Note: the PDK is modified. The flow below ran on IHP SG13G2 with a modified .lib file, in which the cells' delays, pin capacitances and power were randomly rescaled. The results are therefore not those of the original IHP SG13G2. The other PDK files (.lef, .gds, wire RC) are unchanged.

[config.mk]
export PLATFORM = ihp-sg13g2
export DESIGN_NAME = buzzer_scheduler
export DESIGN_NICKNAME = d
export VERILOG_FILES = /design/src/rtl/buzzer_scheduler.sv
export SDC_FILE = /design/constraint.sdc
export NUM_CORES = 1
export LEC_CHECK = 0
export BUFFER_PORTS_ARGS = -buffer_cell sg13g2_buf_2
export CAP_MARGIN = 20
export CORE_MARGIN = 22
export CORE_UTILIZATION = 39
export DETAILED_ROUTE_END_ITERATION = 8
export HOLD_SLACK_MARGIN = 0.02
export LIB_FILES = /design/modified/sg13g2_stdcell_typ_1p20V_25C.lib
export SLEW_MARGIN = 20
export SYNTH_ARGS = -nofsm -noshare
export SYNTH_HDL_FRONTEND = slang
export SYNTH_SLANG_ARGS = --single-unit
export TNS_END_PERCENT = 30
[constraint.sdc]
create_clock -name clk -period 1.74 [get_ports clk]
set_input_delay 0.174 -clock clk [delete_from_list [all_inputs] [get_ports clk]]
set_output_delay 0.174 -clock clk [all_outputs]
set_load 0.02 [all_outputs]
[src/rtl/buzzer_scheduler.sv]
// buzzer_scheduler: arbitrates the single piezo buzzer between key-click,
// door chime and the repeating cook-complete alarm. Requests are captured
// into one-cycle / pending registers first, so the FSM always acts one cycle
// after a request is sampled. All outputs come straight from flops.
module buzzer_scheduler #(
  parameter int unsigned TICKS_PER_MS  = 100_000,
  parameter int unsigned CLICK_MS      = 50,
  parameter int unsigned DOOR_MS       = 120,
  parameter int unsigned ALARM_ON_MS   = 300,
  parameter int unsigned ALARM_OFF_MS  = 200,
  parameter int unsigned ALARM_REPEATS = 3,
  parameter int unsigned CLICK_DIV     = 50_000,
  parameter int unsigned DOOR_DIV      = 100_000,
  parameter int unsigned ALARM_DIV     = 25_000
) (
  input  logic       clk,
  input  logic       reset,
  input  logic       click_req,
  input  logic       door_req,
  input  logic       alarm_req,
  input  logic       alarm_cancel,
  input  logic       mute,
  output logic       buzzer,
  output logic       busy,
  output logic [1:0] active_src,
  output logic       alarm_done
);

  function automatic int unsigned max2(input int unsigned a, input int unsigned b);
    return (a > b) ? a : b;
  endfunction

  localparam int unsigned CLICK_T = CLICK_MS * TICKS_PER_MS;
  localparam int unsigned DOOR_T  = DOOR_MS * TICKS_PER_MS;
  localparam int unsigned ON_T    = ALARM_ON_MS * TICKS_PER_MS;
  localparam int unsigned OFF_T   = ALARM_OFF_MS * TICKS_PER_MS;
  localparam int unsigned DUR_MAX = max2(max2(CLICK_T, DOOR_T), max2(ON_T, OFF_T));
  localparam int unsigned DW      = (DUR_MAX > 1) ? $clog2(DUR_MAX) : 1;
  localparam int unsigned DIV_MAX = max2(max2(CLICK_DIV, DOOR_DIV), ALARM_DIV);
  localparam int unsigned TW      = (DIV_MAX > 1) ? $clog2(DIV_MAX) : 1;

  typedef enum logic [2:0] {
    S_IDLE      = 3'd0,
    S_CLICK     = 3'd1,
    S_DOOR      = 3'd2,
    S_ALARM_ON  = 3'd3,
    S_ALARM_OFF = 3'd4
  } state_t;

  // States in which the tone bit may reach the pin.
  function automatic logic is_sounding(input state_t s);
    return (s == S_CLICK) || (s == S_DOOR) || (s == S_ALARM_ON);
  endfunction

  state_t          r_state;
  logic            r_click_pend;
  logic            r_door_pend;
  logic            r_alarm_q;
  logic            r_cancel_q;
  logic [DW-1:0]   r_dur;
  logic [TW-1:0]   r_tcnt;
  logic            r_tone;
  logic [3:0]      r_burst;
  logic            r_buzzer;
  logic            r_busy;
  logic [1:0]      r_src;
  logic            r_done;

  state_t          w_next;
  logic            w_retrig;
  logic            w_alarm_start;
  logic            w_done;
  logic [3:0]      w_burst_nxt;
  logic [DW-1:0]   w_dur_lim;
  logic            w_dur_end;
  logic [TW-1:0]   w_div_m1;
  logic            w_enter;
  logic [TW-1:0]   w_tcnt_nxt;
  logic            w_tone_nxt;
  logic            w_click_clr;
  logic            w_door_clr;
  logic [1:0]      w_src_nxt;

  assign w_dur_end = (r_dur == w_dur_lim);
  assign w_enter   = (w_next != r_state);

  // Per-state duration limit and tone half-period for the current source.
  always_comb begin
    w_dur_lim = {DW{1'b0}};
    w_div_m1  = {TW{1'b0}};
    case (r_state)
      S_CLICK: begin
        w_dur_lim = DW'(CLICK_T - 1);
        w_div_m1  = TW'(CLICK_DIV - 1);
      end
      S_DOOR: begin
        w_dur_lim = DW'(DOOR_T - 1);
        w_div_m1  = TW'(DOOR_DIV - 1);
      end
      S_ALARM_ON: begin
        w_dur_lim = DW'(ON_T - 1);
        w_div_m1  = TW'(ALARM_DIV - 1);
      end
      S_ALARM_OFF: begin
        w_dur_lim = DW'(OFF_T - 1);
        w_div_m1  = {TW{1'b0}};
      end
      default: begin
        w_dur_lim = {DW{1'b0}};
        w_div_m1  = {TW{1'b0}};
      end
    endcase
  end

  // Next-state, retrigger, burst count and alarm_done decision.
  always_comb begin
    w_next        = r_state;
    w_retrig      = 1'b0;
    w_alarm_start = 1'b0;
    w_done        = 1'b0;
    w_burst_nxt   = r_burst;
    case (r_state)
      S_IDLE: begin
        if (r_alarm_q) begin
          w_next        = S_ALARM_ON;
          w_alarm_start = 1'b1;
          w_burst_nxt   = 4'd0;
        end else if (r_door_pend) begin
          w_next = S_DOOR;
        end else if (r_click_pend) begin
          w_next = S_CLICK;
        end else begin
          w_next = S_IDLE;
        end
      end
      S_CLICK, S_DOOR: begin
        if (r_alarm_q) begin
          w_next        = S_ALARM_ON;
          w_alarm_start = 1'b1;
          w_burst_nxt   = 4'd0;
        end else if ((r_state == S_CLICK) ? r_click_pend : r_door_pend) begin
          w_retrig = 1'b1;
        end else if (w_dur_end) begin
          w_next = S_IDLE;
        end else begin
          w_next = r_state;
        end
      end
      S_ALARM_ON: begin
        if (r_cancel_q) begin
          w_next      = S_IDLE;
          w_done      = 1'b1;
          w_burst_nxt = 4'd0;
        end else if (r_alarm_q) begin
          w_retrig      = 1'b1;
          w_alarm_start = 1'b1;
          w_burst_nxt   = 4'd0;
        end else if (w_dur_end) begin
          if (r_burst == 4'(ALARM_REPEATS - 1)) begin
            // Last burst: straight to IDLE, no trailing gap.
            w_next      = S_IDLE;
            w_done      = 1'b1;
            w_burst_nxt = 4'd0;
          end else begin
            w_next      = S_ALARM_OFF;
            w_burst_nxt = r_burst + 4'd1;
          end
        end else begin
          w_next = S_ALARM_ON;
        end
      end
      S_ALARM_OFF: begin
        if (r_cancel_q) begin
          w_next      = S_IDLE;
          w_done      = 1'b1;
          w_burst_nxt = 4'd0;
        end else if (r_alarm_q) begin
          w_next        = S_ALARM_ON;
          w_alarm_start = 1'b1;
          w_burst_nxt   = 4'd0;
        end else if (w_dur_end) begin
          w_next = S_ALARM_ON;
        end else begin
          w_next = S_ALARM_OFF;
        end
      end
      default: begin
        w_next      = S_IDLE;
        w_burst_nxt = 4'd0;
      end
    endcase
  end

  // Pending-flag clears: own state entered/retriggered, or any alarm start.
  always_comb begin
    w_click_clr = w_alarm_start || ((w_next == S_CLICK) && (w_enter || w_retrig));
    w_door_clr  = w_alarm_start || ((w_next == S_DOOR) && (w_enter || w_retrig));
  end

  // Tone divider: restarts low on state entry, keeps running on retrigger.
  always_comb begin
    w_tcnt_nxt = r_tcnt;
    w_tone_nxt = r_tone;
    if (w_enter) begin
      w_tcnt_nxt = {TW{1'b0}};
      w_tone_nxt = 1'b0;
    end else if (is_sounding(r_state)) begin
      if (r_tcnt == w_div_m1) begin
        w_tcnt_nxt = {TW{1'b0}};
        w_tone_nxt = ~r_tone;
      end else begin
        w_tcnt_nxt = r_tcnt + TW'(1);
        w_tone_nxt = r_tone;
      end
    end else begin
      w_tcnt_nxt = {TW{1'b0}};
      w_tone_nxt = 1'b0;
    end
  end

  // Source code reported for the state being entered.
  always_comb begin
    w_src_nxt = 2'd0;
    case (w_next)
      S_CLICK:     w_src_nxt = 2'd1;
      S_DOOR:      w_src_nxt = 2'd2;
      S_ALARM_ON:  w_src_nxt = 2'd3;
      S_ALARM_OFF: w_src_nxt = 2'd3;
      default:     w_src_nxt = 2'd0;
    endcase
  end

  // State, counters, request capture and registered outputs.
  always_ff @(posedge clk) begin
    if (reset) begin
      r_state      <= S_IDLE;
      r_click_pend <= 1'b0;
      r_door_pend  <= 1'b0;
      r_alarm_q    <= 1'b0;
      r_cancel_q   <= 1'b0;
      r_dur        <= {DW{1'b0}};
      r_tcnt       <= {TW{1'b0}};
      r_tone       <= 1'b0;
      r_burst      <= 4'd0;
      r_buzzer     <= 1'b0;
      r_busy       <= 1'b0;
      r_src        <= 2'd0;
      r_done       <= 1'b0;
    end else begin
      r_state      <= w_next;
      r_click_pend <= w_click_clr ? 1'b0 : (r_click_pend | click_req);
      r_door_pend  <= w_door_clr ? 1'b0 : (r_door_pend | door_req);
      // A cancel in the same cycle as a request suppresses the request.
      r_alarm_q    <= alarm_req & ~alarm_cancel;
      r_cancel_q   <= alarm_cancel;
      if (w_enter || w_retrig || (w_next == S_IDLE)) begin
        r_dur <= {DW{1'b0}};
      end else begin
        r_dur <= r_dur + DW'(1);
      end
      r_tcnt       <= w_tcnt_nxt;
      r_tone       <= w_tone_nxt;
      r_burst      <= w_burst_nxt;
      r_buzzer     <= w_tone_nxt & is_sounding(w_next) & ~mute;
      r_busy       <= (w_next != S_IDLE);
      r_src        <= w_src_nxt;
      r_done       <= w_done;
    end
  end

  assign buzzer     = r_buzzer;
  assign busy       = r_busy;
  assign active_src = r_src;
  assign alarm_done = r_done;

endmodule

[ihp-sg13g2_excerpts/config.mk]
# Excerpt of ihp-sg13g2/config.mk
# A value set with ?= is a default, which the design's own settings replace.
export DONT_USE_CELLS += \
sg13g2_lgcp_1 \
sg13g2_sighold \
sg13g2_slgcp_1 \
sg13g2_dfrbp_2
export MIN_ROUTING_LAYER    ?= Metal2
export MAX_ROUTING_LAYER    ?= Metal5
[ihp-sg13g2_excerpts/tech.lef]
# Excerpt of ihp-sg13g2/lef/sg13g2_tech.lef
LAYER Metal1
  TYPE ROUTING ;
  DIRECTION HORIZONTAL ;
  PITCH 0.42 ;
  WIDTH 0.16 ;
END Metal1
LAYER Metal2
  TYPE ROUTING ;
  DIRECTION VERTICAL ;
  PITCH 0.48 ;
  WIDTH 0.20 ;
END Metal2
LAYER Metal3
  TYPE ROUTING ;
  DIRECTION HORIZONTAL ;
  PITCH 0.42 ;
  WIDTH 0.20 ;
END Metal3
LAYER Metal4
  TYPE ROUTING ;
  DIRECTION VERTICAL ;
  PITCH 0.48 ;
  WIDTH 0.20 ;
END Metal4
LAYER Metal5
  TYPE ROUTING ;
  DIRECTION HORIZONTAL ;
  PITCH 0.42 ;
  WIDTH 0.20 ;
END Metal5
# Excerpt of ihp-sg13g2/lef/sg13g2_stdcell.lef
SITE CoreSite
  CLASS CORE ;
  SIZE 0.48 BY 3.78 ;
END CoreSite
[ihp-sg13g2_excerpts/setRC.tcl]
# Excerpt of ihp-sg13g2/setRC.tcl
# kohm/um and pF/um, for estimates until the routed wires are extracted.
set_layer_rc -layer Metal2 -resistance 2.53519E-03 -capacitance 1.69121E-04
set_layer_rc -layer Metal3 -resistance 1.54329E-03 -capacitance 1.82832E-04
set_layer_rc -layer Metal4 -resistance 6.31424E-04 -capacitance 1.66454E-04
set_layer_rc -layer Metal5 -resistance 6.84051E-04 -capacitance 8.57431E-05
set_wire_rc -signal -resistance 2.07259E-03 -capacitance 1.73072E-04
set_wire_rc -clock -resistance 2.48603E-03 -capacitance 1.44812E-04
[ihp-sg13g2_excerpts/modified/cells.lib]
/* Modified .lib (not the original IHP SG13G2 values) */
/* An excerpt, not the whole library; the values are the modified ones that the flow read. It holds,
   for a selection of cell families, the type with the most total area after synthesis of the first
   run. It also covers part of the worst setup path after synthesis of the first run. Delay tables
   are given for some arcs of that path, cut to the rows and columns near its slews and loads. Where
   several tables fit an arc's edges, the slowest sets its delay; tables that set no delay on this
   path are left out. Further tables are examples, with their first few index points only.
   Everything else is left out. */
/* /design/modified/sg13g2_stdcell_typ_1p20V_25C.lib (modified) */
library (sg13g2_stdcell_typ_1p20V_25C) {
  delay_model : table_lookup;
  capacitive_load_unit (1,pf);
  leakage_power_unit : "1pW";
  time_unit : "1ns";
  voltage_unit : "1V";
  input_threshold_pct_fall : 50;
  input_threshold_pct_rise : 50;
  nom_voltage : 1.2;
  output_threshold_pct_fall : 50;
  output_threshold_pct_rise : 50;
  slew_lower_threshold_pct_fall : 20;
  slew_lower_threshold_pct_rise : 20;
  slew_upper_threshold_pct_fall : 80;
  slew_upper_threshold_pct_rise : 80;
  power_lut_template (POWER_7x7ds1) {
    variable_1 : input_transition_time;
    variable_2 : total_output_net_capacitance;
  }
  lu_table_template (TIMING_DELAY_7x7ds1) {
    variable_1 : input_net_transition;
    variable_2 : total_output_net_capacitance;
  }
  power_lut_template (passive_POWER_7x1ds1) {
    variable_1 : input_transition_time;
  }
  cell (sg13g2_a21oi_1) {
    area : 9.072;
    cell_leakage_power : 90.4368;
    pin (Y) {
      direction : "output";
      function : "!((A1*A2)+B1)";
    }
    pin (A1) {
      direction : "input";
      capacitance : 0.00298378;
    }
    pin (A2) {
      direction : "input";
      capacitance : 0.003019;
    }
    pin (B1) {
      direction : "input";
      capacitance : 0.00284951;
    }
  }
  cell (sg13g2_a221oi_1) {
    area : 14.5152;
    pin (Y) {
      direction : "output";
      function : "!((A1*A2)+(B1*B2)+C1)";
      timing () {
        related_pin : "A1";
        timing_sense : negative_unate;
        timing_type : combinational;
        when : "(A2 * B1 * !B2 * !C1)";
        cell_rise (TIMING_DELAY_7x7ds1) {
          index_1 ("0.0966, 0.174");
          index_2 ("0.001, 0.0234");
          values ( \
            "0.141894, 0.35469", \
            "0.162552, 0.378791" \
          );
        }
      }
    }
    pin (A1) {
      direction : "input";
      capacitance : 0.00293688;
    }
    pin (A2) {
      direction : "input";
      capacitance : 0.00297245;
    }
    pin (B1) {
      direction : "input";
      capacitance : 0.00289528;
    }
    pin (B2) {
      direction : "input";
      capacitance : 0.00299038;
    }
    pin (C1) {
      direction : "input";
      capacitance : 0.00282734;
    }
  }
  cell (sg13g2_and3_1) {
    area : 12.7008;
    cell_leakage_power : 98.2635;
    pin (X) {
      direction : "output";
      function : "(A*B*C)";
      timing () {
        related_pin : "A";
        timing_sense : positive_unate;
        timing_type : combinational;
        cell_rise (TIMING_DELAY_7x7ds1) {
          index_1 ("0.0186, 0.0966");
          index_2 ("0.001, 0.0234");
          values ( \
            "0.0530412, 0.0976497", \
            "0.071803, 0.116713" \
          );
        }
      }
      internal_power () {
        related_pin : "C";
        rise_power (POWER_7x7ds1) {
          index_1 ("0.0186, 0.0966");
          index_2 ("0.001, 0.0234, 0.039");
          values ( \
            "0.0113135, 0.0117181, 0.0117359", \
            "0.0110687, 0.0114755, 0.0114883" \
          );
        }
      }
    }
    pin (A) {
      direction : "input";
      capacitance : 0.00360072;
    }
    pin (B) {
      direction : "input";
      capacitance : 0.00357046;
    }
    pin (C) {
      direction : "input";
      capacitance : 0.00358192;
    }
  }
  cell (sg13g2_buf_16) {
    area : 45.36;
    cell_leakage_power : 1191.44;
    pin (X) {
      direction : "output";
      function : "A";
    }
    pin (A) {
      direction : "input";
      capacitance : 0.0226764;
    }
  }
  cell (sg13g2_buf_4) {
    area : 14.5152;
    pin (X) {
      direction : "output";
      function : "A";
      timing () {
        related_pin : "A";
        timing_sense : positive_unate;
        timing_type : combinational;
        cell_fall (TIMING_DELAY_7x7ds1) {
          index_1 ("0.0966, 0.174");
          index_2 ("0.001, 0.0936, 0.156");
          values ( \
            "0.0648993, 0.107286, 0.130406", \
            "0.0809413, 0.124684, 0.147783" \
          );
        }
      }
    }
    pin (A) {
      direction : "input";
      capacitance : 0.00492386;
    }
  }
  cell (sg13g2_dfrbpq_1) {
    area : 48.9888;
    cell_leakage_power : 280.784;
    pin (Q) {
      direction : "output";
      function : "IQ";
      timing () {
        related_pin : "CLK";
        timing_sense : non_unate;
        timing_type : rising_edge;
        cell_rise (TIMING_DELAY_7x7ds1) {
          index_1 ("0.0186, 0.0966");
          index_2 ("0.0234, 0.039, 0.0648");
          values ( \
            "0.161736, 0.193357, 0.245822", \
            "0.189582, 0.221288, 0.273492" \
          );
        }
      }
    }
    pin (CLK) {
      direction : "input";
      capacitance : 0.00276968;
      internal_power () {
        rise_power (passive_POWER_7x1ds1) {
          index_1 ("0.0186, 0.0966");
          values ( \
            "0.0115991, 0.0111935" \
          );
        }
      }
    }
    pin (D) {
      direction : "input";
      capacitance : 0.00141962;
    }
    pin (RESET_B) {
      direction : "input";
      capacitance : 0.00508666;
    }
    ff (IQ,IQN) {
      clear : "RESET_B'";
      clocked_on : "CLK";
      next_state : "D";
    }
  }
  cell (sg13g2_inv_1) {
    area : 5.4432;
    cell_leakage_power : 37.8019;
    pin (Y) {
      direction : "output";
      function : "!(A)";
      timing () {
        related_pin : "A";
        timing_sense : negative_unate;
        timing_type : combinational;
        cell_rise (TIMING_DELAY_7x7ds1) {
          index_1 ("0.0186, 0.0966, 0.174");
          index_2 ("0.001, 0.0234, 0.039");
          values ( \
            "0.0121332, 0.0500892, 0.0756008", \
            "0.0235017, 0.0751536, 0.101682", \
            "0.029181, 0.0950077, 0.12463" \
          );
        }
      }
    }
    pin (A) {
      direction : "input";
      capacitance : 0.00301082;
    }
  }
  cell (sg13g2_mux2_1) {
    area : 18.144;
    cell_leakage_power : 192.144;
    pin (X) {
      direction : "output";
      function : "(!S*A0)+(S*A1)";
    }
    pin (A0) {
      direction : "input";
      capacitance : 0.00286397;
    }
    pin (A1) {
      direction : "input";
      capacitance : 0.00297115;
    }
    pin (S) {
      direction : "input";
      capacitance : 0.00520182;
    }
  }
  cell (sg13g2_mux2_2) {
    area : 19.9584;
    pin (X) {
      direction : "output";
      function : "(!S*A0)+(S*A1)";
      timing () {
        related_pin : "S";
        timing_sense : positive_unate;
        timing_type : combinational;
        when : "(!A0 * A1)";
        cell_fall (TIMING_DELAY_7x7ds1) {
          index_1 ("0.0186, 0.0966");
          index_2 ("0.001, 0.0468, 0.078");
          values ( \
            "0.0944321, 0.151912, 0.179452", \
            "0.117369, 0.174844, 0.202611" \
          );
        }
      }
    }
    pin (A0) {
      direction : "input";
      capacitance : 0.00285524;
    }
    pin (A1) {
      direction : "input";
      capacitance : 0.00296153;
    }
    pin (S) {
      direction : "input";
      capacitance : 0.00519345;
    }
  }
  cell (sg13g2_nand3_1) {
    area : 9.072;
    cell_leakage_power : 38.3613;
    pin (Y) {
      direction : "output";
      function : "!(A*B*C)";
    }
    pin (A) {
      direction : "input";
      capacitance : 0.00276458;
    }
    pin (B) {
      direction : "input";
      capacitance : 0.00288911;
    }
    pin (C) {
      direction : "input";
      capacitance : 0.00286;
    }
  }
  cell (sg13g2_nand4_1) {
    area : 10.8864;
    pin (Y) {
      direction : "output";
      function : "!(A*B*C*D)";
      timing () {
        related_pin : "B";
        timing_sense : negative_unate;
        timing_type : combinational;
        cell_fall (TIMING_DELAY_7x7ds1) {
          index_1 ("0.0186, 0.0966, 0.174");
          index_2 ("0.001, 0.0234");
          values ( \
            "0.0754966, 0.26415", \
            "0.102931, 0.298099", \
            "0.122468, 0.330291" \
          );
        }
      }
    }
    pin (A) {
      direction : "input";
      capacitance : 0.00275619;
    }
    pin (B) {
      direction : "input";
      capacitance : 0.00288993;
    }
    pin (C) {
      direction : "input";
      capacitance : 0.00290791;
    }
    pin (D) {
      direction : "input";
      capacitance : 0.00287937;
    }
  }
  cell (sg13g2_nor2_1) {
    area : 7.2576;
    cell_leakage_power : 68.8265;
    pin (Y) {
      direction : "output";
      function : "!(A+B)";
    }
    pin (A) {
      direction : "input";
      capacitance : 0.0044698;
    }
    pin (B) {
      direction : "input";
      capacitance : 0.00429102;
    }
  }
  cell (sg13g2_nor2b_2) {
    area : 12.7008;
    pin (Y) {
      direction : "output";
      function : "!(A+!B_N)";
      timing () {
        related_pin : "B_N";
        timing_sense : positive_unate;
        timing_type : combinational;
        cell_rise (TIMING_DELAY_7x7ds1) {
          index_1 ("0.0186, 0.0966, 0.174");
          index_2 ("0.001, 0.0468");
          values ( \
            "0.0518478, 0.141228", \
            "0.0769454, 0.166404", \
            "0.0936078, 0.18359" \
          );
        }
      }
    }
    pin (A) {
      direction : "input";
      capacitance : 0.00833733;
    }
    pin (B_N) {
      direction : "input";
      capacitance : 0.00394029;
    }
  }
  cell (sg13g2_o21ai_1) {
    area : 9.072;
    cell_leakage_power : 82.316;
    pin (Y) {
      direction : "output";
      function : "!((A1+A2)*B1)";
      timing () {
        related_pin : "A1";
        timing_sense : negative_unate;
        timing_type : combinational;
        cell_rise (TIMING_DELAY_7x7ds1) {
          index_1 ("0.0186, 0.0966");
          index_2 ("0.001, 0.0234, 0.039");
          values ( \
            "0.0641678, 0.214682, 0.317745", \
            "0.0915344, 0.245791, 0.349125" \
          );
        }
      }
    }
    pin (A1) {
      direction : "input";
      capacitance : 0.00448416;
    }
    pin (A2) {
      direction : "input";
      capacitance : 0.004443;
    }
    pin (B1) {
      direction : "input";
      capacitance : 0.00426881;
    }
  }
  cell (sg13g2_or2_1) {
    area : 9.072;
    cell_leakage_power : 50.5538;
    pin (X) {
      direction : "output";
      function : "(A+B)";
      timing () {
        related_pin : "A";
        timing_sense : positive_unate;
        timing_type : combinational;
        cell_rise (TIMING_DELAY_7x7ds1) {
          index_1 ("0.0186, 0.0966");
          index_2 ("0.001, 0.0234, 0.039");
          values ( \
            "0.0450934, 0.0978728, 0.132619", \
            "0.0748243, 0.128022, 0.162811" \
          );
        }
      }
    }
    pin (A) {
      direction : "input";
      capacitance : 0.00330813;
    }
    pin (B) {
      direction : "input";
      capacitance : 0.00307814;
    }
  }
  cell (sg13g2_tiehi) {
    area : 7.2576;
    cell_leakage_power : 31.9364;
    pin (L_HI) {
      direction : "output";
      function : "1";
    }
  }
  cell (sg13g2_xnor2_1) {
    area : 14.5152;
    cell_leakage_power : 165.552;
    pin (Y) {
      direction : "output";
      function : "!(A^B)";
      timing () {
        related_pin : "A";
        timing_sense : non_unate;
        timing_type : combinational;
        cell_rise (TIMING_DELAY_7x7ds1) {
          index_1 ("0.0186, 0.0966, 0.174");
          index_2 ("0.001, 0.0234, 0.039");
          values ( \
            "0.0337256, 0.115577, 0.171335", \
            "0.0508014, 0.135521, 0.191505", \
            "0.0614093, 0.152748, 0.209215" \
          );
        }
      }
      internal_power () {
        related_pin : "B";
        rise_power (POWER_7x7ds1) {
          index_1 ("0.0186, 0.0966, 0.174");
          index_2 ("0.001, 0.0234");
          values ( \
            "0.0058069, 0.00578277", \
            "0.00556075, 0.00567584", \
            "0.00556483, 0.00568601" \
          );
        }
      }
    }
    pin (A) {
      direction : "input";
      capacitance : 0.00562179;
    }
    pin (B) {
      direction : "input";
      capacitance : 0.00508831;
    }
  }
}
# results with the modified .lib
# [Word-level counts from Yosys, hierarchy flattened]
# Cells that the tools add are included.
[totals] input_bits=7 elab_cells=99 out_inout_bits=5 register_bits=59
[classes] addsub=3 bitwise_logic=9 n_mux=40 n_reduce_logical=21 n_eq_ne=13
[ops] op="$pmux 25 s4" n=1
[ops] op="$pmux 17 s3" n=1
[ops] op="$mux 3" n=10
[ops] op="$add 25x1->25 const B" n=1
[ops] op="$eq 25x25->1" n=1
[ops] op="$mux 4" n=6
[ops] op="$add 17x1->17 const B" n=1
[ops] op="$eq 17x17->1" n=1
[ops] op="$mux 1" n=14
[ops] op="$eq 3x2->1 const B" n=4
[ops] op="$pmux 3 s4" n=1
[ops] op="$pmux 4 s3" n=1
[ops] op="$reduce_or 2->1" n=6
[ops] op="$logic_or 1x1->1" n=8
[ops] op="$eq 3x1->1 const B" n=2
[ops] op="$eq 3x3->1 const B" n=2
[ops] op="$logic_not 3->1" n=2
[ops] op="$pmux 1 s2" n=3
[ops] op="$pmux 2 s3" n=1
[ops] op="$add 4x1->4 const B" n=1
[ops] op="$eq 4x2->1 const B" n=1
[ops] op="$mux 2" n=2
[ops] op="$ne 4x4->1 const B" n=1
[ops] op="$not 1->1" n=4
[ops] op="other kinds (7)" n=11

# [Longest topological paths before layout]
# Gate-level depths: netlist of the first run.
[depth] depth_word=12 depth_mapped=14 depth_no_buf=8

# [Least setup slack after synthesis of the first run]
# OpenSTA, ideal clock, no wires.
[synth_path] path_type="flip-flop to flip-flop" start="register r_state[1]" end="register r_dur[10]" synth_period_minus_slack_ns=1.473 arrival_ns=1.389 required_time_ns=1.657 setup_time_ns=0.083 n_path_buf=4 stages_incl_launch_ff=13 setup_slack_ns=0.267 cell_sequence="dfrbpq_1 > buf_16 > nor2b_2 > nand4_1 > a221oi_1 > nor2b_2 > nand4_1 > buf_4 > mux2_2 > a221oi_1 > buf_4 > buf_16 > and3_1"
[synth_via] elab_chain_len=11 word_cells_on_any_way=27 cone_classes="eq/ne: 6; mux: 15; reduce/logical: 6"
[synth_rtl] element="start, declared" line_no="55" text="state_t r_state;"
[synth_rtl] element="start signal, assigned" line_no="250" text="r_state <= w_next;"
[synth_rtl] element="$eq 3x3->1 (tied with other cells)" line_no="91, 122"
[synth_rtl] element="$pmux 25 s4" line_no="91" text="case (r_state)"
[synth_rtl] element="$eq 25x25->1" line_no="84" text="assign w_dur_end = (r_dur == w_dur_lim);"
[synth_rtl] element="$mux 3 (on tied branches)" line_no="181, 143, 158"
[synth_rtl] element="$mux 3 (on tied branches)" line_no="177, 141, 154"
[synth_rtl] element="$mux 3 (on tied branches)" line_no="173, 137, 150"
[synth_rtl] element="$pmux 3 s4" line_no="122" text="case (r_state)"
[synth_rtl] element="$ne 3x3->1" line_no="85" text="assign w_enter = (w_next != r_state);"
[synth_rtl] element="$logic_or 1x1->1" line_no="256" text="if (w_enter || w_retrig || (w_next == S_IDLE)) begin"
[synth_rtl] element="$logic_or 1x1->1 (*)" line_no="256"
[synth_rtl] element="$reduce_or 2->1 (no source line) (*)"
[synth_rtl] element="end signal, assigned" line_no="241" text="r_dur <= {DW{1'b0}};"
[synth_rtl] element="end signal, assigned" line_no="257" text="r_dur <= {DW{1'b0}};"
[synth_rtl] element="end signal, assigned" line_no="259" text="r_dur <= r_dur + DW'(1);"
[synth_rtl] element="end, declared" line_no="60" text="logic [DW-1:0] r_dur;"
# Every way passes the cells marked *; elsewhere a longest branch is shown, timed or not.
# A chain may end at the register's enable or synchronous reset.

# [Worst setup path in the final report of the first run]
[layout_path] start="register r_state[1]" end="register r_dur[22]"
# The elaborated chain is that of the path after synthesis.

# [Use of the excerpt's cells after synthesis of the first run]
[synth_cell_usage] lib_cell="dfrbpq_1" n=59 area_um2=2890.3
[synth_cell_usage] lib_cell="xnor2_1" n=34 area_um2=493.5
[synth_cell_usage] lib_cell="and3_1" n=27 area_um2=342.9
[synth_cell_usage] lib_cell="a21oi_1" n=34 area_um2=308.4
[synth_cell_usage] lib_cell="nand3_1" n=24 area_um2=217.7
[synth_cell_usage] lib_cell="o21ai_1" n=20 area_um2=181.4
[synth_cell_usage] lib_cell="nand4_1" n=16 area_um2=174.2
[synth_cell_usage] lib_cell="nor2_1" n=23 area_um2=166.9
[synth_cell_usage] lib_cell="buf_16" n=3 area_um2=136.1
[synth_cell_usage] lib_cell="a221oi_1" n=8 area_um2=116.1
[synth_cell_usage] lib_cell="mux2_1" n=6 area_um2=108.9
[synth_cell_usage] lib_cell="inv_1" n=15 area_um2=81.6
[synth_cell_usage] lib_cell="buf_4" n=5 area_um2=72.6
[synth_cell_usage] lib_cell="or2_1" n=7 area_um2=63.5
[synth_cell_usage] lib_cell="nor2b_2" n=2 area_um2=25.4
[synth_cell_usage] lib_cell="mux2_2" n=1 area_um2=20.0
[synth_cell_usage] lib_cell="tiehi" n=1 area_um2=7.3
[synth_cell_usage] lib_cell="types not in the excerpt (22)" n=156 area_um2=1593.0
[synth_cell_usage] lib_cell="total" n=441 area_um2=6999.9

# [Cell delays on the worst setup path before layout of the first run]
# OpenSTA, ideal clock, no wires.
[synth_path_start] path_type="flip-flop to flip-flop" launch_clock_arrival_ns=0.0000
[synth_path_arcs] lib_cell="dfrbpq_1" pins="CLK to Q" edges="rise to rise" input_transition_ns=0.0000 fanout=2 load_cap_pF=0.0262 cell_delay_ns=0.1607 out_arrival_ns=0.1607
[synth_path_arcs] lib_cell="buf_16" pins="A to X" edges="rise to rise" input_transition_ns=0.0834 fanout=10 load_cap_pF=0.0417 cell_delay_ns=0.0620 out_arrival_ns=0.2228
[synth_path_arcs] lib_cell="nor2b_2" pins="B_N to Y" edges="rise to rise" input_transition_ns=0.0177 fanout=5 load_cap_pF=0.0149 cell_delay_ns=0.0786 out_arrival_ns=0.3014
[synth_path_arcs] lib_cell="nand4_1" pins="D to Y" edges="rise to fall" input_transition_ns=0.0523 fanout=2 load_cap_pF=0.0057 cell_delay_ns=0.1396 out_arrival_ns=0.4410
[synth_path_arcs] lib_cell="a221oi_1" pins="A1 to Y" edges="fall to rise" input_transition_ns=0.1103 fanout=1 load_cap_pF=0.0040 cell_delay_ns=0.1742 out_arrival_ns=0.6152
[synth_path_arcs] lib_cell="nor2b_2" pins="B_N to Y" edges="rise to rise" input_transition_ns=0.1262 fanout=2 load_cap_pF=0.0066 cell_delay_ns=0.0942 out_arrival_ns=0.7094
[synth_path_arcs] lib_cell="nand4_1" pins="B to Y" edges="rise to fall" input_transition_ns=0.0418 fanout=1 load_cap_pF=0.0047 cell_delay_ns=0.1153 out_arrival_ns=0.8247
[synth_path_arcs] lib_cell="buf_4" pins="A to X" edges="fall to fall" input_transition_ns=0.0988 fanout=9 load_cap_pF=0.0355 cell_delay_ns=0.0812 out_arrival_ns=0.9059
[synth_path_arcs] lib_cell="mux2_2" pins="S to X" edges="fall to fall" input_transition_ns=0.0284 fanout=4 load_cap_pF=0.0134 cell_delay_ns=0.1128 out_arrival_ns=1.0187
[synth_path_arcs] lib_cell="a221oi_1" pins="B1 to Y" edges="fall to rise" input_transition_ns=0.0386 fanout=1 load_cap_pF=0.0051 cell_delay_ns=0.1464 out_arrival_ns=1.1652
[synth_path_arcs] lib_cell="buf_4" pins="A to X" edges="rise to rise" input_transition_ns=0.1412 fanout=7 load_cap_pF=0.0642 cell_delay_ns=0.1189 out_arrival_ns=1.2840
[synth_path_arcs] lib_cell="buf_16" pins="A to X" edges="rise to rise" input_transition_ns=0.0532 fanout=10 load_cap_pF=0.0359 cell_delay_ns=0.0518 out_arrival_ns=1.3358
[synth_path_arcs] lib_cell="and3_1" pins="A to X" edges="rise to rise" input_transition_ns=0.0159 fanout=1 load_cap_pF=0.0014 cell_delay_ns=0.0532 out_arrival_ns=1.3890
[synth_path_end] arrival_ns=1.3890 required_time_ns=1.6565 setup_slack_ns=0.2675

# results with the modified .lib
==> results of run 1 <==
## cell type report
| class | instances | area [um2] |
|---|---|---|
| tie | 59 | 428 |
| sequential | 59 | 2890 |
| fill | 1061 | 9620 |
| clock buffer | 22 | 428 |
| multi-input combinational | 338 | 3640 |
| inverter | 16 | 88.9 |
| timing repair buffer | 60 | 553 |
## metrics by stage
| step | std cells | total power, uW | worst slack [ps] |
|---|---|---|---|
| floorplan | 499 | 2810 | 267 |
| global placement | 523 | 3000 | 11.8 |
| detailed placement | 523 | 3020 | -9.29 |
| CTS | 549 | 4060 | 1.71 |
| global route | 554 | 4230 | 2.62 |
| finish | 554 | 4050 | 92.8 |
## critical path: stages (launching register included)
cell      delay [ps]
dfrbpq_1         170
buf_2             70
nor2b_1          160
o21ai_1          120
a221oi_1         160
nor2b_2          100
nand4_1          110
buf_2             80
mux2_2           120
a221oi_1         170
buf_2            110
buf_1            100
and3_1            80
## cell usage in the layout, fill, tap and decap left out, drive strengths merged
cell type    netlist  routed
and4              13      13
xnor2             34      34
nand3b             2       2
nor2              24      24
nand3             24      24
or4                1       1
dfrbpq            59      59
xor2              12      12
nand4             16      16
and2              11      11
inv               16      16
dlygate4sd3        0       3
a221oi             8       8
a21oi             34      34
and3              27      27
nand2b            12      12
o21ai             20      20
mux2               7       7
or3                5       5
nor4              11      11
a22oi              2       2
a21o               7       7
nor2b             13      13
nor3              18      18
or2                8       8
nand2             29      29
buf               27      79
tiehi              1      59
## per-layer routing
layer   GRT usage, %  up-vias  wire length, um
Metal5             0        -                0
Metal3          8.31       97             5270
Metal1             -     1765                -
Metal4             0        0              597
Metal2          15.4     1489             6660
## sequential cells by signal (all words and copies together) (netlist names)
register      cells
r_tcnt           17
alarm_done        1
r_alarm_q         1
active_src        2
r_door_pend       1
r_state           3
r_burst           4
r_dur            25
r_tone            1
busy              1
r_cancel_q        1
buzzer            1
r_click_pend      1
## kinds of logic (layout without fill, tap and decap cells)
logic type	count (synthesis)	count (layout)
flops	59	59
xor+xnor	46	46
other cells	1	59
simple gates	214	214
mux	7	7
compound gates	71	71
buf+inv	43	98
## what timing repair did
action                                 CTS  global route
hold buffers                             2             1
setup buffers                            2             4
pin swaps                                1             3
resized for setup                        0             5
setup endpoints to repair               10            35
endpoints found under the hold margin    2             1
## power by group through the flow
stage / clock [uW] / sequential, uW / combinational [uW]
after floorplan: 0 / 2060 / 755
after global placement: 0 / 2060 / 941
after detailed placement: 0 / 2060 / 955
after CTS: 1020 / 2050 / 989
after global routing: 1060 / 2060 / 1120
final: 984 / 2050 / 1010
## final timing paths
kind / slack (ps) / from / depth (start not counted) / endpoint
worst max-delay path: 90 / r_state[1] / 12 / r_dur[22]
worst min-delay path: 40 / alarm_req / 3 / r_alarm_q
worst max register to register: 90 / r_state[1] / 12 / r_dur[22]
worst min register to register: 240 / r_tcnt[12] / 2 / r_tcnt[12]
==> out/metrics.csv, run 1 <==
stage;metric;value;unit
yosys;synth.distinct_cells;39;
yosys;syn_avg_cell_area;15.9;um2
floorplanning;initial_utilization;39.7;%
clocking;htreeDepth;4;
layout;antenna_cells;0;
sta;whs;38.7;ps
power;seqPwrFrac;50.7;%
grt;grt_pass1_vias;3321;
route;drtPass1Iterations;4;
sta;drv_slew;0;
status;violations;fanout limit;
floorplanning;fp.coreArea;17700;um2
layout;fin_area;8030;um2
yosys;synth_compound_area_share;10.2;%
power;p_int;2910;uW
yosys;yosysMostFrequentCell;dfrbpq_1;
grt;grt_max_degree;17;
status;status;finished, violations left;
grt;grt_overflow;0;
placed_design;portBuffers;11;
yosys;synthSimpleGateAreaFrac;30.4;%
sta;tightest_slew;303;ps
placed_design;place.gp.congestion;0.457;
power;ir_drop;4.31;mV
layout;synthToLayoutAreaGrowth;14.8;%
setup_path;arrival;1790;ps
layout;drive_above_1_share;9.75;%
power;pwr-share-comb;25.0;%
floorplanning;core.rowCount;35;
yosys;synthTopCellsByArea;dfrbpq_1 41%, xnor2_1 7.1%, and3_1 4.9%;
sta;fin_crit;1650;ps
yosys;synth-seq-area-share;41.3;%
yosys;yosys_warnings;1;
clocking;clk_pin_slew;20;ps
layout;final_core_util;45.5;%
clocking;root_buffer;buf_4;
layout;nNetsFinal;558;
sta;slew_headroom;87.9;%
clocking;clock_latency;230;ps
grt;antenna_found_initial;0;
power;p_sw;1130;uW
placed_design;placed_cell_area;7480;um2
sta;hold_viol_final;0;
route;viasPerCell;6.05;
power;clkPwrFrac;24.3;%
sta;post-route-period-util;94.7;%
yosys;ys_seq_elements;59;
setup_path;critPathKind;reg2reg;
placed_design;detailed_place_hpwl;9590;um
clocking;cts_buffers;17;
route;vias;3351;
floorplanning;die_y;178;um
yosys;synth_comb_area_leader;simple AND/OR/NAND/NOR gates;
floorplanning;chipWidth;178;um
yosys;synth_top_area_share;41.3;%
yosys;synthMuxAreaShare;1.84;%
yosys;yosys.area_share.xor_xnor;9.54;%
route;drc;0;
sta;fmax;607;MHz
yosys;synth_ff_type;dfrbpq_1;
yosys;synth_common_cells;59 x dfrbpq_1, 34 x a21oi_1, 34 x xnor2_1;
grt;grt_pass1_wl;20500;um
route;ant_nets;0;
sta;setup_viol;0;
job;maxCapViolCount;0;
floorplanning;dieArea;31700;um2
power;leakage;0.364;uW
route;drtIter0Drc;193;
setup_path;critPathCaptureType;flip-flop;
yosys;syn_inst;441;
clocking;clkSinkCount;59;
route;wl_per_cell;22.6;um
clocking;cts_tree;done;
floorplanning;nWellTaps;0;
power;swShare;28.0;%
grt;grt_usage;5.71;%
floorplanning;io-pin-count;12;
setup_path;cp_data_required_time;1890;ps
yosys;syn_area;7000;um2
route;wl;12500;um
yosys;synth_largest_area_cell;dfrbpq_1;
sta;drv_fanout;1;
min_path;hold_path.class;in2reg;
clocking;clock_path_buffers;2;
sta;rsz0062_at_grt;no;
sta;worst_clock_skew;4.12;ps
setup_path;crit_path_start_kind;flip-flop;
setup_path;cp_max_fo;7;
sta;fin_setup_tns;0;ps
power;powerDensity;504;nW/um2
Note: power is estimated with default switching activity, not from simulation.
==> run 2: changes to the inputs <==
--- a/config.mk
+++ b/config.mk
@@ -12,6 +12,8 @@
 export DETAILED_ROUTE_END_ITERATION = 8
 export HOLD_SLACK_MARGIN = 0.02
 export LIB_FILES = /design/modified/sg13g2_stdcell_typ_1p20V_25C.lib
+export RECOVER_POWER = 100
+export SETUP_SLACK_MARGIN = 0.2
 export SLEW_MARGIN = 20
 export SYNTH_ARGS = -nofsm -noshare
 export SYNTH_HDL_FRONTEND = slang
# results with the modified .lib
==> run 2 against run 1 <==
The flow still finishes with violations (fanout limit). Wire length grew 2.5%. Utilization is 1.2 points higher. Clock-buffer cell count stayed put. Worst setup slack better by 84 ps. Cell count grew 2.2%. Largest power group unchanged.
==> out/metrics.csv, run 2 (synthesis results as in run 1) <==
stage;metric;value;unit
status;status;finished, violations left;
status;violations;fanout limit;
setup_path;crit_path_max_incr_delay;140;ps
clocking;clkSinkCount;59;
power;seqPwrFrac;49.4;%
clocking;cts_buffers;17;
setup_path;arrival;1710;ps
grt;grt_usage;5.72;%
route;drc;0;
grt;grt_max_degree;17;
route;drt-metal2-wl;7030;um
clocking;root_buffer;buf_4;
setup_path;critPathKind;reg2reg;
layout;instances_no_fill;566;
route;wl_per_cell;22.7;um
setup_path;crit-reg2reg-launch;r_state[1];
layout;largest-register;r_dur;
setup_path;cp_data_required_time;1880;ps
clocking;htreeDepth;4;
floorplanning;initial_utilization;39.7;%
clocking;clk_pin_slew;20;ps
layout;drive_above_1_share;10.6;%
floorplanning;io-pin-count;12;
clocking;clock_path_buffers;2;
layout;largest_reg_flops;25;
floorplanning;die_y;178;um
layout;antenna_cells;0;
clocking;clock_latency;230;ps
floorplanning;dieArea;31700;um2
setup_path;slowest_stage;dfrbpq_2;
setup_path;crit_family;buffers and inverters;
power;ir_drop;4.55;mV
setup_path;cp-startpoint;r_state[1];
sta;slew_headroom;87.9;%
layout;nNetsFinal;570;
placed_design;dpl.cell_count;523;
sta;drv_slew;0;
job;maxCapViolCount;0;
layout;synthToLayoutAreaGrowth;17.8;%
sta;fmax;640;MHz
route;wl_metal3;5290;um
placed_design;place.gp.congestion;0.457;
floorplanning;nWellTaps;0;
setup_path;critical_path_buf_inv_count;7;
power;powerDensity;504;nW/um2
setup_path;cp_max_fo;8;
sta;rsz0062_at_grt;yes;
power;leakage;0.360;uW
setup_path;cpMostUsedCell;buf_2;
sta;fin_crit;1560;ps
route;drtPass1Iterations;4;
grt;antenna_found_initial;0;
setup_path;critPathCaptureType;flip-flop;
route;metal4WireLength;500;um
sta;drv_fanout;1;
grt;grt_pass1_wl;20500;um
placed_design;portBuffers;11;
sta;worst_clock_skew;3.08;ps
setup_path;crit_path_start_kind;flip-flop;
placed_design;detailed_place_hpwl;9590;um
floorplanning;chipWidth;178;um
power;swShare;28.2;%
power;p_int;2980;uW
sta;tightest_slew;304;ps
sta;hold_viol_final;0;
power;pwr-share-comb;26.9;%
min_path;hold_path.class;in2reg;
layout;layout_commonest_cell;tiehi;
floorplanning;fp.coreArea;17700;um2
route;viasPerCell;6.01;
grt;grt_pass1_vias;3339;
grt;grt_overflow;0;
route;wl;12800;um
sta;setup_viol;0;
setup_path;path_cells;buf_1 > buf_8 > nand3b_1 > a21oi_2 > a221oi_1 > buf_2 > nor2b_1 > nand4_1 > buf_1 > buf_8 > mux2_1 > a221oi_1 > buf_2 > buf_2 > and3_1;
sta;post-route-period-util;89.8;%
route;top_layer;Metal5;
power;clkPwrFrac;23.7;%
layout;top_regs;r_dur x25, r_tcnt x17, r_burst x4;
route;vias;3400;
power;p_sw;1170;uW
power;power.total;4160;uW
sta;fin_setup_tns;0;ps
clocking;cts_tree;done;
min_path;min_from;alarm_req;
layout;layout_common_cells;59 x tiehi, 56 x dfrbpq_1, 48 x buf_1;
route;drtIter0Drc;166;
route;ant_nets;0;
floorplanning;core.rowCount;35;
[run 2: cell count changes in the layout (fill, tap and decap cells not counted)]
cell,delta
buf_4,+4
nor4_2,+1
buf_2,-9
nor4_1,-1
a21oi_2,+3
buf_1,+12
a21oi_1,-3
buf_8,+5
dfrbpq_2,+2
dfrbpq_1,-2
[run 2: power by group through the flow]
stage | Clock (uW) | Sequential, uW | Combinational (uW)
after floorplan | 0 | 2060 | 755
after global placement | 0 | 2060 | 941
after detailed placement | 0 | 2060 | 955
after CTS | 1020 | 2050 | 1020
after global routing | 1060 | 2060 | 1220
final | 985 | 2050 | 1120
[run 2: final cells by class]
cell class | count | area, um2
clock buffers | 22 | 428
fillers | 1058 | 9410
tie cells | 59 | 428
multi-input cells | 338 | 3670
inverters | 16 | 88.9
flip-flops and latches | 59 | 2900
repair buffers | 72 | 735
[run 2: repair_timing]
action | 4_1_cts | 5_1_grt
hold buffers | 2 | 1
resized for setup | 15 | 22
pin swaps | 7 | 12
setup endpoints to repair | 47 | 49
hold endpoints to repair | 2 | 1
setup buffers | 5 | 13
[run 2: worst register-to-register path: stages (launching register included)]
cell and delay, ps:
dfrbpq_2 140, buf_1 90, buf_8 70, nand3b_1 120
a21oi_2 90, a221oi_1 120, buf_2 70, nor2b_1 50
nand4_1 110, buf_1 90, buf_8 60, mux2_1 100
a221oi_1 120, buf_2 120, buf_2 70, and3_1 60
[run 2: per-layer routing]
metal	global-route usage, %	vias to the layer above
Metal1	-	1787
Metal4	0	5
Metal2	15.4	1507
Metal5	0	-
Metal3	8.37	101
[run 2: final timing paths]
path | to | slack, ps | depth (start not counted)
hold reg to reg | r_tcnt[12] | 240 | 2
setup / recovery | r_dur[16] | 180 | 15
setup reg to reg | r_dur[16] | 180 | 15
hold / removal | r_alarm_q | 40 | 3
[run 2: per-stage QoR]
stage	utilization, %	setup slack, ps	instance area, um2	hold slack, ps
after floorplan	-	267	7420	212
after global placement	42.4	11.8	7480	234
after detailed placement	42.4	-9.29	7480	243
after CTS	45.5	203	8040	23.8
after global routing	46.7	66.4	8250	23.5
final	46.7	177	8250	41.9
==> run 3: changes to the inputs <==
--- a/config.mk
+++ b/config.mk
@@ -12,6 +12,7 @@
 export DETAILED_ROUTE_END_ITERATION = 8
 export HOLD_SLACK_MARGIN = 0.02
 export LIB_FILES = /design/modified/sg13g2_stdcell_typ_1p20V_25C.lib
+export PLACE_DENSITY = 0.63
 export RECOVER_POWER = 100
 export SETUP_SLACK_MARGIN = 0.2
 export SLEW_MARGIN = 20
# results with the modified .lib
==> run 3 against run 2 <==
Via count increased by 0.94%. Final area decreased by 0.24%. Maximum frequency increased by 1.4%. Clock-buffer cell count unchanged. Wire length decreased by 3.7%. The run still ends with fanout limit unresolved. Largest power group unchanged. Hold slack got worse by 1.3 ps. Total power decreased by 1.0%. First-iteration DRC count increased by 28%. Critical path depth decreased by 2. Critical endpoint is now r_dur[7]. Non-clock buffer count increased by 5.
==> out/metrics.csv, run 3 (synthesis results as in run 1) <==
stage;metric;value;unit
setup_path;crit-reg2reg-launch;r_state[1];
layout;fillCellCount;1068;
floorplanning;die_y;178;um
setup_path;critPathCaptureType;flip-flop;
sta;fin_setup_tns;0;ps
layout;multiInputGateArea;3650;um2
sta;slew_headroom;89.0;%
layout;largest-register;r_dur;
layout;top_regs;r_dur x25, r_tcnt x17, r_burst x4;
route;drtIter0Drc;213;
route;ant_nets;0;
min_path;min_to;r_alarm_q;
layout;largest_reg_flops;25;
layout;synthToLayoutAreaGrowth;17.5;%
setup_path;r2r-end;r_dur[7];
status;status;finished, violations left;
setup_path;cp-startpoint;r_state[1];
setup_path;cp_data_required_time;1890;ps
floorplanning;chipWidth;178;um
sta;drv_fanout;1;
sta;drv_slew;0;
layout;final_core_util;46.6;%
clocking;clock_latency;240;ps
grt;grt_overflow;0;
route;drtPass1Iterations;4;
power;p_int;2960;uW
min_path;hold_path.class;in2reg;
route;wl;12400;um
clocking;clock_path_buffers;2;
power;p_sw;1150;uW
min_path;min_from;alarm_req;
clocking;root_buffer;buf_4;
floorplanning;dieArea;31700;um2
sta;fin_crit;1540;ps
layout;antenna_cells;0;
power;powerDensity;500;nW/um2
clocking;clk_pin_slew;20;ps
floorplanning;io-pin-count;12;
setup_path;worstRegToRegCells;13;
placed_design;place.gp.congestion;0.455;
route;wl_per_cell;21.7;um
setup_path;r2r_slack;200;ps
power;clkPwrFrac;24.0;%
placed_design;placed_cell_area;7460;um2
grt;grt_pass1_vias;3179;
sta;fmax;649;MHz
floorplanning;initial_utilization;39.7;%
placed_design;pre_cts_ws;30.0;ps
sta;worst_clock_skew;7.41;ps
sta;hold_viol_final;0;
floorplanning;fp.coreArea;17700;um2
power;ir_drop;5.81;mV
power;power.total;4110;uW
sta;post-route-period-util;88.5;%
sta;setup_viol;0;
route;drc;0;
layout;drive_above_1_share;9.28;%
floorplanning;core.rowCount;35;
grt;grt_usage;5.33;%
setup_path;arrival;1690;ps
min_path;whs_path_depth;3;
clocking;cts_buffers;17;
power;pwr-share-comb;26.2;%
floorplanning;nWellTaps;0;
layout;fin_area;8230;um2
power;leakage;0.359;uW
sta;tightest_slew;277;ps
clocking;htreeDepth;4;
grt;antenna_found_initial;0;
power;swShare;28.0;%
job;maxCapViolCount;0;
layout;layout_common_cells;59 x tiehi, 58 x buf_1, 57 x dfrbpq_1;
layout;final-seq-area;2890;um2
power;seqPwrFrac;49.8;%
clocking;cts_tree;done;
setup_path;cp_max_fo;6;
setup_path;critPathKind;reg2reg;
grt;grt_pass1_wl;19300;um
status;violations;fanout limit;
layout;nNetsFinal;575;
route;vias;3432;
sta;timing.final.ws_setup;199;ps
placed_design;detailed_place_hpwl;9290;um
placed_design;portBuffers;11;
setup_path;crit_path_start_kind;flip-flop;
clocking;clkSinkCount;59;
sta;rsz0062_at_grt;yes;
grt;grt_max_degree;17;
layout;layout_commonest_cell;tiehi;
route;viasPerCell;6.01;
[run 3: worst max-delay path, stage by stage (launching register included)]
cell	delay, ps
dfrbpq_1	180
or2_2	100
nand2_1	80
a221oi_1	280
nor4_2	80
nand4_1	50
buf_1	70
buf_1	60
buf_8	40
nand2b_1	60
a221oi_1	190
buf_4	130
buf_1	60
and3_1	60
[run 3: per-layer routing]
metal	up-vias	wire length [um]	GRT usage, %	part of all wire, %
Metal5	-	38	0	0.31
Metal4	6	475	0	3.8
Metal3	106	5210	8.09	42
Metal2	1515	6640	13.9	54
Metal1	1805	-	-	-
[run 3: cell type report]
cell class	instances	share of cell area, %
Sequential cell	59	35.2
Timing Repair Buffer	77	8.93
Multi-Input combinational cell	338	44.4
Inverter	16	1.08
Clock buffer	22	5.21
Tie cell	59	5.21
[run 3: per-stage QoR]
step                hold slack (ps)  instances
finish                         40.6        571
global route                   28.7        571
CTS                            31.8        559
detailed placement              240        526
global placement                234        526
floorplan                       212        499
[run 3: power groups by stage]
stage | logic (uW) | clock network (uW) | registers, uW
final | 1080 | 988 | 2050
after global routing | 1170 | 1060 | 2050
after CTS | 957 | 1020 | 2050
after detailed placement | 895 | 0 | 2060
after global placement | 893 | 0 | 2060
after floorplan | 755 | 0 | 2060
[run 3: worst max path at each step]
stage | endpoint | slack [ps]
6_report | r_dur[7] | 200
3_5_place_dp | r_dur[0] | 30
4_1_cts | r_dur[11] | 210
3_3_place_gp | r_dur[6] | 60
5_1_grt | r_dur[21] | 40
2_1_floorplan | r_dur[10] | 270
[run 3: timing repair]
item	4_1_cts	5_1_grt
setup buffers	9	12
gates cloned	0	0
hold buffers	2	0
gates resized for setup	14	21
pin swaps	11	10
endpoints found under the hold margin	2	0
setup endpoints to repair	47	47
